<file path="src/rtl/leds_controller_if.sv">
// Control lines from the LED bus interface and the pin/status lines returned by the controller.
// The bus side drives the requests; the controller drives the pins and busy.
interface leds_controller_if;
   logic ctrl_en;
   logic ctrl_led0;
   logic ctrl_led1;
   logic ctrl_led2;
   logic ctrl_led3;
   logic led0;
   logic led1;
   logic led2;
   logic led3;
   logic busy;

   modport master (
      output ctrl_en, ctrl_led0, ctrl_led1, ctrl_led2, ctrl_led3,
      input  led0, led1, led2, led3, busy
   );

   modport slave (
      input  ctrl_en, ctrl_led0, ctrl_led1, ctrl_led2, ctrl_led3,
      output led0, led1, led2, led3, busy
   );
endinterface

</file>
<file path="src/rtl/leds_controller.sv">
// Four-LED soft-fade driver: each duty level ramps one step per prescaler tick toward its
// target, and a free-running PWM counter renders the current duty on the registered pin.
module leds_controller #(
   parameter int PWM_BITS      = 8,
   parameter int FADE_PRESCALE = 1024,
   parameter bit ACTIVE_LOW    = 1'b0
) (
   input logic clk,
   input logic rst,
   leds_controller_if.slave bus
);
   localparam logic [PWM_BITS-1:0] FULL = '1;
   localparam int PRE_W = (FADE_PRESCALE > 1) ? $clog2(FADE_PRESCALE) : 1;
   localparam logic [PRE_W-1:0] PRE_LAST = PRE_W'(FADE_PRESCALE - 1);

   logic                en_q;
   logic [3:0]          led_q;
   logic [PWM_BITS-1:0] pwm_cnt;
   logic [PRE_W-1:0]    pre_cnt;
   logic                tick;
   logic [PWM_BITS-1:0] duty [4];
   logic [PWM_BITS-1:0] duty_next [4];
   logic [PWM_BITS-1:0] target [4];
   logic [3:0]          lit;
   logic [3:0]          led_r;
   logic                busy_r;
   logic                busy_next;

   // With a prescale of 1 the counter never leaves 0, so tick stays high every cycle.
   assign tick = (pre_cnt == PRE_LAST);

   always_comb begin
      busy_next = 1'b0;
      lit       = '0;
      for (int i = 0; i < 4; i++) begin
         target[i]    = (en_q && led_q[i]) ? FULL : '0;
         duty_next[i] = duty[i];
         if (tick) begin
            if (duty[i] < target[i]) begin
               duty_next[i] = duty[i] + PWM_BITS'(1);
            end else if (duty[i] > target[i]) begin
               duty_next[i] = duty[i] - PWM_BITS'(1);
            end
         end
         // Busy looks at the duty being written this cycle, not the one being replaced.
         if (duty_next[i] != target[i]) begin
            busy_next = 1'b1;
         end
         lit[i] = (duty[i] == FULL) || (duty[i] > pwm_cnt);
      end
   end

   always_ff @(posedge clk) begin
      if (rst) begin
         en_q    <= 1'b0;
         led_q   <= '0;
         pwm_cnt <= '0;
         pre_cnt <= '0;
         for (int i = 0; i < 4; i++) begin
            duty[i] <= '0;
         end
         led_r   <= {4{ACTIVE_LOW}};
         busy_r  <= 1'b0;
      end else begin
         en_q    <= bus.ctrl_en;
         led_q   <= {bus.ctrl_led3, bus.ctrl_led2, bus.ctrl_led1, bus.ctrl_led0};
         pwm_cnt <= pwm_cnt + PWM_BITS'(1);
         pre_cnt <= tick ? '0 : pre_cnt + PRE_W'(1);
         for (int i = 0; i < 4; i++) begin
            duty[i] <= duty_next[i];
         end
         led_r   <= lit ^ {4{ACTIVE_LOW}};
         busy_r  <= busy_next;
      end
   end

   assign bus.led0 = led_r[0];
   assign bus.led1 = led_r[1];
   assign bus.led2 = led_r[2];
   assign bus.led3 = led_r[3];
   assign bus.busy = busy_r;
endmodule

</file>
<file path="src/flat_wrapper.sv">
// flat-port wrapper written by rule: the top's interface ports become plain ports
module leds_controller_flat 
#(
   parameter int PWM_BITS      = 8,
   parameter int FADE_PRESCALE = 1024,
   parameter bit ACTIVE_LOW    = 1'b0
)
  (clk, rst, bus_ctrl_en, bus_ctrl_led0, bus_ctrl_led1, bus_ctrl_led2, bus_ctrl_led3, bus_led0, bus_led1, bus_led2, bus_led3, bus_busy);
  leds_controller_if bus_i ();
  input logic clk;
  input logic rst;
  input wire logic [$bits(bus_i.ctrl_en)-1:0] bus_ctrl_en;
  input wire logic [$bits(bus_i.ctrl_led0)-1:0] bus_ctrl_led0;
  input wire logic [$bits(bus_i.ctrl_led1)-1:0] bus_ctrl_led1;
  input wire logic [$bits(bus_i.ctrl_led2)-1:0] bus_ctrl_led2;
  input wire logic [$bits(bus_i.ctrl_led3)-1:0] bus_ctrl_led3;
  output wire logic [$bits(bus_i.led0)-1:0] bus_led0;
  output wire logic [$bits(bus_i.led1)-1:0] bus_led1;
  output wire logic [$bits(bus_i.led2)-1:0] bus_led2;
  output wire logic [$bits(bus_i.led3)-1:0] bus_led3;
  output wire logic [$bits(bus_i.busy)-1:0] bus_busy;
  assign bus_i.ctrl_en = bus_ctrl_en;
  assign bus_i.ctrl_led0 = bus_ctrl_led0;
  assign bus_i.ctrl_led1 = bus_ctrl_led1;
  assign bus_i.ctrl_led2 = bus_ctrl_led2;
  assign bus_i.ctrl_led3 = bus_ctrl_led3;
  assign bus_led0 = bus_i.led0;
  assign bus_led1 = bus_i.led1;
  assign bus_led2 = bus_i.led2;
  assign bus_led3 = bus_i.led3;
  assign bus_busy = bus_i.busy;
  leds_controller #(.PWM_BITS(PWM_BITS), .FADE_PRESCALE(FADE_PRESCALE), .ACTIVE_LOW(ACTIVE_LOW)) u_core (.clk(clk), .rst(rst), .bus(bus_i));
endmodule
</file>
<file path="config.mk">
export PLATFORM = asap7
export DESIGN_NAME = leds_controller_flat
export DESIGN_NICKNAME = d
export VERILOG_FILES = /design/src/rtl/leds_controller_if.sv /design/src/rtl/leds_controller.sv /design/src/flat_wrapper.sv
export SDC_FILE = /design/constraint.sdc
export NUM_CORES = 1
export LEC_CHECK = 0
export BUFFER_PORTS_ARGS = -buffer_cell BUFx4_ASAP7_75t_R
export CAP_MARGIN = 40
export CORE_MARGIN = 1
export CORE_UTILIZATION = 40
export CORNER = TC
export CTS_BUF_LIST = BUFx4_ASAP7_75t_R
export DETAILED_ROUTE_END_ITERATION = 10
export PLACE_DENSITY = 0.62
export SKIP_LAST_GASP = 1
export SYNTH_ARGS = -nofsm -noshare
export SYNTH_HDL_FRONTEND = slang
export SYNTH_SLANG_ARGS = --single-unit
</file>
<file path="constraint.sdc">
# times in ps, capacitances in fF
create_clock -name clk -period 960 [get_ports clk]
set_input_delay 48 -clock clk [delete_from_list [all_inputs] [get_ports clk]]
set_output_delay 48 -clock clk [all_outputs]
set_load 0.5 [all_outputs]
</file>
After elaboration in Yosys (flattened, before gate mapping)
Memory sizes are Yosys's and may differ from the RTL's.
Index checks and enable logic that the tools add are counted.
{"block": "totals", "regBits": 28, "mem_count": 1, "ramBits": 32}
{"block": "op_classes", "reduce_logical": 9, "magnitude_cmp": 12, "n_eq_ne": 9, "n_mux": 27, "bitwise": 4, "add_sub_neg": 10}
{"name": "u_core.duty", "depth": 4, "width": 8, "read_ports": 4, "rd_clocked_by_memory_dff": 0, "wr": 4, "line_no": "leds_controller.sv:21", "source": "logic [PWM_BITS-1:0] duty [4];"}
{"cell": "8-bit 2-to-1 mux", "n": 20}
{"cell": "8-bit > comparator", "n": 8}
{"cell": "8-bit by 1-bit adder with 8-bit output, second input constant", "n": 5}
{"cell": "8-bit equality test, second input constant", "n": 4}
{"cell": "8-bit < comparator", "n": 4}
{"cell": "8-bit != test", "n": 4}
{"cell": "8-bit by 1-bit subtractor with 8-bit output, second input constant", "n": 4}
{"cell": "10-bit by 1-bit adder with 10-bit output, second input constant", "n": 1}
{"cell": "10-bit equality test, second input constant", "n": 1}
{"cell": "1-bit 2-to-1 mux", "n": 7}
{"cell": "1-bit logical AND", "n": 4}
{"cell": "1-bit logical OR", "n": 4}
{"cell": "1-bit OR", "n": 4}
{"cell": "2-bit OR reduction", "n": 1}

Longest topological paths before layout
Gate-level depths: netlist of the first run.
{"block": "depth", "ltp_word": 11, "depth_mapped": 11, "mapped_depth_nobuf": 8}

Worst setup path before layout of the first run
Ideal clock, no wire load.
{"block": "synth_path", "path_kind": "register to register", "startpoint": "register u_core.pre_cnt[0]", "endpoint": "register u_core.busy_r, in the netlist u_core.bus.busy", "slack_ps": 581.3, "arrival_time_ps": 372.5, "stages_incl_launch_ff": 11, "synth_period_minus_slack_ps": 378.7, "setup_time_ps": 6.2, "n_path_buf": 2, "path_cell_list": "DFFHQNx1 > OR4x1 > BUFx6f > NOR3x1 > BUFx2 > OA21x2 > XNOR2x2 > OR3x1 > OR4x1 > AO221x1 > OA31x2"}
{"block": "synth_between", "elab_chain_len": 7, "word_cells_on_any_way": 13, "cone_classes": "eq/ne: 5; mux: 8"}
{"element": "start: declaration", "line_no": "leds_controller.sv:19", "source": "logic [PRE_W-1:0] pre_cnt;"}
{"element": "start signal: assignment", "line_no": "leds_controller.sv:68", "source": "pre_cnt <= tick ? '0 : pre_cnt + PRE_W'(1);"}
{"element": "10-bit equality test *", "line_no": "leds_controller.sv:30", "source": "assign tick = (pre_cnt == PRE_LAST);"}
{"element": "8-bit 2-to-1 mux", "line_no": "leds_controller.sv:38", "source": "if (tick) begin"}
{"element": "8-bit != test", "line_no": "leds_controller.sv:46", "source": "if (duty_next[i] != target[i]) begin"}
{"element": "1-bit 2-to-1 mux (3 in a row)", "line_no": "leds_controller.sv:46"}
{"element": "1-bit 2-to-1 mux *", "line_no": "leds_controller.sv:46"}
{"element": "end signal: assignment", "line_no": "leds_controller.sv:73", "source": "busy_r <= busy_next;"}
{"element": "end: declaration", "line_no": "leds_controller.sv:26", "source": "logic busy_r;"}
Mark *: on every way between the ends. The rest lies on a longest branch, timed or not.
A chain may end at the register's enable or synchronous reset.

Final worst setup path of the first run
Ends and elaborated chain as after synthesis.

==> results of run 1 <==
metrics by stage:
step | instances | setup slack [ps] | instance area, um2
global placement | 589 | 493 | 66.6
finish | 604 | 476 | 68.0
global route | 604 | 456 | 68.0
CTS | 604 | 479 | 68.0
floorplan | 528 | 581 | 66.4
detailed placement | 589 | 483 | 66.6
final cells by class:
cell class                 count  area [um2]
multi-input combinational    387        43.6
timing repair buffer          12        1.21
clock inverter                 4       0.233
inverter                      36        1.57
clock buffer                  11        1.12
tap                           94        2.74
sequential                    60        17.5
fill                         767        95.1
power groups by stage:
| stage | clock [W] | combinational, W | sequential (W) |
|---|---|---|---|
| after floorplan | 0 | 0.0000107 | 0.0000792 |
| after global placement | 0 | 0.0000122 | 0.0000797 |
| after detailed placement | 0 | 0.0000123 | 0.0000797 |
| after CTS | 0.0000488 | 0.0000123 | 0.0000767 |
| after global routing | 0.0000515 | 0.0000129 | 0.0000768 |
| final | 0.0000477 | 0.0000123 | 0.0000768 |
worst max-delay path, stage by stage, from the launching register on:
cell	delay [ps]
DFFHQNx1	70
OR4x1	46
NOR3x1	94
OA211x2	88
XNOR2x1	28
OR5x1	50
OR4x1	40
AO221x1	35
OA31x2	25
cells by family (layout without fill, tap and decap cells):
family / count (synthesis) / after routing
AND/OR/NAND/NOR: 214 / 214
AO/OA/AOI/OAI: 134 / 134
buffers and inverters: 81 / 63
flip-flops: 60 / 60
XOR/XNOR: 33 / 33
adder cells (fa/ha/maj): 6 / 6
placed cells by master (no fill, tap or decap), drive strengths merged:
cell     n
AND3    26
OA222    4
NOR3     9
AO31     1
OA22     6
AO221    9
OAI21   14
OAI22    2
OR2     15
AO21    25
OA31     2
INV     40
AND4    17
AOI211   3
XOR2    11
OR4     18
MAJ      6
OA221    2
XNOR2   22
AO22    10
AO32     3
AOI221   3
AO222    2
BUF     23
OA211   13
AND2    38
OR5      7
DFFHQN  60
NAND2   27
OA21    19
AOI21    8
AND5     4
NAND3    6
NOR2    31
AOI22    8
OR3     16
layer usage:
metal	up-vias	share of wire [%]	global-route usage, %
M1	1856	-	-
M2	2563	42	15.9
M3	205	51	14.0
M4	19	5.6	1.67
M5	0	1.5	1.72
M6	0	0	0
M7	-	0	0
flip-flops by register name, summed over array words and instances, names as in the netlist:
register         flops
u_core.duty         32
u_core.pre_cnt      10
u_core.pwm_cnt       8
u_core.led_q         4
u_core.led_r         4
u_core.bus.busy      1
u_core.en_q          1
synth_stat cells (2+ instances only):
| cell | n |
|---|---|
| DFFHQNx1 | 60 |
| AND2x2 | 38 |
| INVx1 | 36 |
| NOR2x1 | 31 |
| BUFx2 | 29 |
| NAND2x1 | 27 |
| AND3x1 | 26 |
| AO21x1 | 25 |
| XNOR2x2 | 20 |
| OA21x2 | 19 |
| AND4x1 | 17 |
| OR4x1 | 17 |
| OR3x1 | 16 |
| OR2x2 | 15 |
| OAI21x1 | 14 |
| OA211x2 | 13 |
| BUFx3 | 12 |
| XOR2x2 | 11 |
| AO22x1 | 10 |
| AO221x1 | 9 |
| NOR3x1 | 9 |
| AOI21x1 | 8 |
| AOI22x1 | 8 |
| OR5x1 | 7 |
| MAJx2 | 6 |
| NAND3x1 | 6 |
| OA22x2 | 6 |
| AND5x1 | 4 |
| BUFx6f | 4 |
| OA222x2 | 4 |
| AO32x1 | 3 |
| AOI211x1 | 3 |
| AOI221x1 | 3 |
| AO222x2 | 2 |
| OA221x2 | 2 |
| OA31x2 | 2 |
| OAI22x1 | 2 |
| XNOR2x1 | 2 |
final timing paths:
check | startpoint | to | slack (ps) | cells after the start
setup / recovery | u_core.pre_cnt[0] | u_core.bus.busy | 476 | 8
hold / removal | bus_ctrl_led1 | u_core.led_q[1] | 10 | 2
setup reg to reg | u_core.pre_cnt[0] | u_core.bus.busy | 476 | 8
hold reg to reg | u_core.pre_cnt[9] | u_core.pre_cnt[9] | 66 | 2
==> flow_metrics.tcl, run 1 <==
set metrics [dict create \
    outcome "complete, no violations" \
    grt_max_degree 27 \
    syn-cell-area_um2 66.4 \
    netlist_instances 528 \
    swShare_pct 24.7 \
    hold_path.class "input port to flop" \
    synth_comb_area_leader "simple AND/OR/NAND/NOR gates" \
    drt_wl_total_mm 1.24 \
    grt_util_all_layers_pct 6.88 \
    cts_hold_buf 0 \
    worst_ep_arrival_time_ps 541 \
    drive_gt1_share_pct 32.7 \
    power.leakage_nw 67.7 \
    io_buffers 11 \
    async_reset_ff_share_pct 0 \
    vias_per_cell 7.69 \
    cts-root-buf "BUFx4" \
    p_seq_share_pct 56.1 \
    ys.flop_type "DFFHQNx1" \
    synth-adder-area-share_pct 1.19 \
    synth.net_count 535 \
    drtAntennaViolNets 0 \
    wl_m4_um 70 \
    hold_viol 0 \
    fin_setup_tns_ps 0 \
    ys_ff_latch 60 \
    fin_skew_ps 3.79 \
    remaining_drc_errors 0 \
    slew_viol_final 0 \
    tritoncts "done" \
    initial_core_util_pct 40.7 \
    post_cts_resized 0 \
    setup_viol 0 \
    finalPower_w 0.000137 \
    fmax_ghz 2.07 \
    synth_warnings 1 \
    die-height_um 14.9 \
    die_x_um 14.9 \
    path_max_fanout 26 \
    maxSlewHeadroom_pct 36.4 \
    combPwrFrac_pct 9.0 \
    final_core_util_pct 41.7 \
    synth_top_area_share_pct 26.3 \
    ios 12 \
    rsz0062_at_grt "false" \
    syn_area_per_cell_um2 0.126 \
    drv_cap 0 \
    yosys.area_share.simple_pct 31.1 \
    p_per_area_nw_per_um2 2010 \
    ys_types 40 \
    row_count 47 \
    ir_drop_mv 0.723 \
    ys_seq_area_share_pct 26.3 \
    dieArea_um2 222 \
    m3_length_um 634 \
    dp_hpwl_um 893 \
    cp_data_required_time_ps 1017 \
    synthXorXnorAreaFrac_pct 8.01 \
    worstMarginPinSlew_ps 203 \
    grt_pass1_vias 4210 \
    nets 513 \
    clkLatencyLatePin_ps 62 \
    synth_compound_area_share_pct 25.4 \
    pwr-share-clk_pct 34.9 \
    grt_pass1_wl_mm 1.99 \
    holdWs_ps 9.77 \
    internal-power_w 0.000103 \
    drt-m2-wl_um 516 \
    cts-buffers-inserted 9 \
    synth_area_leader_cell "DFFHQNx1" \
    vias 4643 \
    cts_sinks 60 \
    worstSetupPathType "flop to flop" \
    critPathLaunchType "flop" \
    syn_to_final_growth_pct 2.35 \
    firstDrtPassIters 4 \
    drt-initial-drc-count 101 \
    gp_congestion 0.545 \
    fin_crit_ps 484 \
    wire_per_inst_um 2.05 \
    fin_crit_sh_pct 50.4 \
    grt-ovfl-total 0 \
    netSwitchingPower_w 0.0000337 \
    synthTopCellsByArea "DFFHQNx1 26%, AND2x2 5.0%, XNOR2x2 4.8%, NOR2x1 4.1%, NAND2x1 3.6%" \
    cp-end-kind "flop" \
    htree_levels 3 \
    clockBufferDepth 2 \
    postCtsSetupBuffers 0 \
    core-area_um2 163 \
    diodes 0 \
    path_clk_slew_ps 21 \
]
(Power assumes the default switching activity.)
==> inputs of run 2 (changes only) <==
--- a/config.mk
+++ b/config.mk
@@ -5,6 +5,7 @@
 export SDC_FILE = /design/constraint.sdc
 export NUM_CORES = 1
 export LEC_CHECK = 0
+export ABC_AREA = 1
 export BUFFER_PORTS_ARGS = -buffer_cell BUFx4_ASAP7_75t_R
 export CAP_MARGIN = 40
 export CORE_MARGIN = 1
@@ -12,7 +13,7 @@
 export CORNER = TC
 export CTS_BUF_LIST = BUFx4_ASAP7_75t_R
 export DETAILED_ROUTE_END_ITERATION = 10
-export PLACE_DENSITY = 0.62
+export PLACE_DENSITY = 0.64
 export SKIP_LAST_GASP = 1
 export SYNTH_ARGS = -nofsm -noshare
 export SYNTH_HDL_FRONTEND = slang
==> constraint.sdc (replaced) <==
# times in ps, capacitances in fF
create_clock -name clk -period 420 [get_ports clk]
set_input_delay 21 -clock clk [delete_from_list [all_inputs] [get_ports clk]]
set_output_delay 21 -clock clk [all_outputs]
set_load 0.5 [all_outputs]
==> run 2 against run 1 <==
Global-route usage increased by 0.74 points. Worst hold slack got worse by 6.8 ps. Final cell count is 58% higher. Wire length increased by 40%. Power up 150%. Utilization up 1.9 points. Clock power rose to 2.6 times the previous value. Largest cell class unchanged. Maximum frequency grew 21%. Synthesized cell count is 52% higher. Count of clock-buffer cells in the layout is 2 lower. Non-clock buffer count rose by 50. Sequential share of layout area shrank 7.7 points.
==> flow_metrics.tcl, run 2 <==
set metrics [dict create \
    cts_sinks 60 \
    worstMarginPinSlew_ps 139 \
    power.leakage_nw 96.5 \
    syn-cell-area_um2 90.0 \
    finalPower_w 0.000340 \
    reg_top3 "u_core.duty x32, u_core.pre_cnt x10, u_core.pwm_cnt x8" \
    synth_commonest_cells "142 x NOR2x1, 104 x INVx1, 104 x NAND2x1, 70 x OAI21x1, 60 x DFFHQNx1" \
    synth_warnings 1 \
    hold_viol 0 \
    fin_setup_tns_ps 0 \
    yosysMostFrequentCell "NOR2x1" \
    pwr-share-clk_pct 36.4 \
    syn_to_final_growth_pct 7.50 \
    remaining_drc_errors 0 \
    tritoncts "done" \
    p_seq_share_pct 51.3 \
    p_per_area_nw_per_um2 3510 \
    fin_crit_ps 401 \
    drv_cap 0 \
    ys_ff_latch 60 \
    io_buffers 11 \
    drt-initial-drc-count 106 \
    htree_levels 3 \
    initial_core_util_pct 40.5 \
    combPwrFrac_pct 12.3 \
    grt_pass1_wl_mm 2.79 \
    grt_pass1_vias 5695 \
    syn_area_per_cell_um2 0.112 \
    critPathLaunchType "flop" \
    outcome "complete, no violations" \
    die-height_um 17.0 \
    grt_busiest_layer "M2" \
    final_design_area_no_fill_um2 96.8 \
    grt_max_degree 29 \
    cts-root-buf "BUFx4" \
    drive_gt1_share_pct 23.0 \
    path_max_fanout 8 \
    internal-power_w 0.000235 \
    cp-end-kind "flop" \
    top_register "u_core.duty" \
    drt_wl_total_mm 1.74 \
    ys_types 36 \
    placed_area_um2 94.1 \
    dieArea_um2 289 \
    gp_congestion 0.575 \
    largest_reg_flops 32 \
    nets 844 \
    firstDrtPassIters 6 \
    worst_ep_arrival_time_ps 451 \
    slew_viol_final 0 \
    grt_util_all_layers_pct 7.62 \
    grt-ovfl-total 0 \
    use_m3_pct 15.9 \
    ys.flop_type "DFFHQNx1" \
    path_clk_slew_ps 25 \
    cp_data_required_time_ps 470 \
    whs_path_depth 2 \
    ios 12 \
    hold_path.class "input port to flop" \
    ys_seq_area_share_pct 19.4 \
    fin_cells 952 \
    async_reset_ff_share_pct 0 \
    synth_top_area_share_pct 19.4 \
    synth_area_leader_cell "DFFHQNx1" \
    core-area_um2 222 \
    row_count 55 \
    mostFrequentLayoutCell "NOR2x1" \
    die_x_um 17.0 \
    place_inst 921 \
    synthTopCellsByArea "DFFHQNx1 19%, NOR2x1 14%, NAND2x1 10%, OAI21x1 9.1%, AOI21x1 7.5%" \
    use_m4_pct 1.99 \
    fin_skew_ps 4.46 \
    synth.net_count 808 \
    vias 6172 \
    netlist_instances 801 \
    r2r_cells 15 \
    cts-buffers-inserted 9 \
    maxSlewHeadroom_pct 56.7 \
    post_cts_resized 0 \
    fin_crit_sh_pct 95.5 \
    clockBufferDepth 2 \
    fmax_ghz 2.49 \
    rsz0062_at_grt "false" \
    diodes 0 \
    ir_drop_mv 1.35 \
    wire_per_inst_um 1.83 \
    grt_use_m2_pct 17.7 \
    drtAntennaViolNets 0 \
    setup_viol 0 \
    worstSetupPathType "flop to flop" \
    dp_hpwl_mm 1.39 \
    netSwitchingPower_w 0.000104 \
    clkLatencyLatePin_ps 66 \
    swShare_pct 30.7 \
    vias_per_cell 6.48 \
    most-common-layout-cells "142 x NOR2x1, 104 x INVx1, 104 x NAND2x1" \
]
-- run 2: changes by cell type in the layout (fill, tap and decap cells not counted), moves of 15 or more --
cell / previous run / this run
INVx1: 36 / 104
OR4x1: 17 / 2
NAND3x1: 6 / 26
XOR2x2: 11 / 29
NAND2x1: 27 / 104
AOI21x1: 8 / 58
OAI21x1: 14 / 70
BUFx3: 1 / 39
NOR2x1: 31 / 142
AND4x1: 17 / 0
XNOR2x2: 20 / 0
-- run 2: path summary, 6_finish.rpt --
kind                     startpoint                  to  slack [ps]
hold reg to reg   u_core.pre_cnt[5]   u_core.pre_cnt[5]          67
hold / removal                  rst  u_core.duty[0][18]           3
setup / recovery        u_core.en_q     u_core.bus.busy          19
setup reg to reg        u_core.en_q     u_core.bus.busy          19
-- run 2: repair_timing --
| action | in CTS | in global routing |
|---|---|---|
| setup buffers | 0 | 5 |
| hold endpoints to repair | 5 | 0 |
| hold buffers | 10 | 0 |
| setup endpoints to repair | 0 | 1 |
-- run 2: routing by layer --
layer	routed length, um	vias up	share of wire, %
M5	16	0	0.92
M4	99	18	5.7
M3	893	200	51
M6	0	0	0
M7	0	-	0
M1	-	2612	-
M2	732	3342	42
-- run 2: power by group through the flow --
stage          clock network (W)   logic, W  registers, W
2_1_floorplan                  0  0.0000345      0.000180
3_3_place_gp                   0  0.0000405      0.000181
3_5_place_dp                   0  0.0000405      0.000181
4_1_cts                 0.000127  0.0000421      0.000174
5_1_grt                 0.000132  0.0000439      0.000174
6_report                0.000124  0.0000419      0.000174
-- run 2: area by class of cell --
| type | instances | area [um2] |
|---|---|---|
| clock buffer | 9 | 0.919 |
| clock inverter | 7 | 0.627 |
| fill | 1133 | 125 |
| inverter | 112 | 5.06 |
| multi-input combinational | 592 | 63.9 |
| sequential | 60 | 17.5 |
| tap | 110 | 3.21 |
| timing repair buffer | 62 | 5.55 |
-- run 2: through the flow --
step	hold WS (ps)	setup WS [ps]	util [%]
floorplan	28.0	46.5	-
global placement	53.3	26.2	42.3
detailed placement	53.3	25.5	42.3
CTS	7.41	21.3	43.4
global route	4.26	3.80	43.6
finish	3.02	19.1	43.6
-- run 2: logic make-up (layout without fill, tap and decap cells) --
group           count (synthesis)  in the layout  synth area share [%]
flops                          60             60                  19.4
compound gates                191            191                  24.3
xor+xnor                       32             32                  5.75
buf+inv                       149            190                  9.57
simple gates                  368            368                  40.8
fa+ha+maj                       1              1                 0.146
-- run 2: worst max-delay path, cell delays in order (launching register included) --
cell	delay [ps]
DFFHQNx1	70
BUFx3	32
NOR2x2	24
INVx2	26
OAI21x1	34
INVx2	19
OAI21x1	16
OAI21x1	19
NAND2x1	13
XOR2x2	42
NOR2x1	15
NAND2x1	16
NOR2x1	14
NOR2x1	13
NOR2x1	13
AOI21x1	12
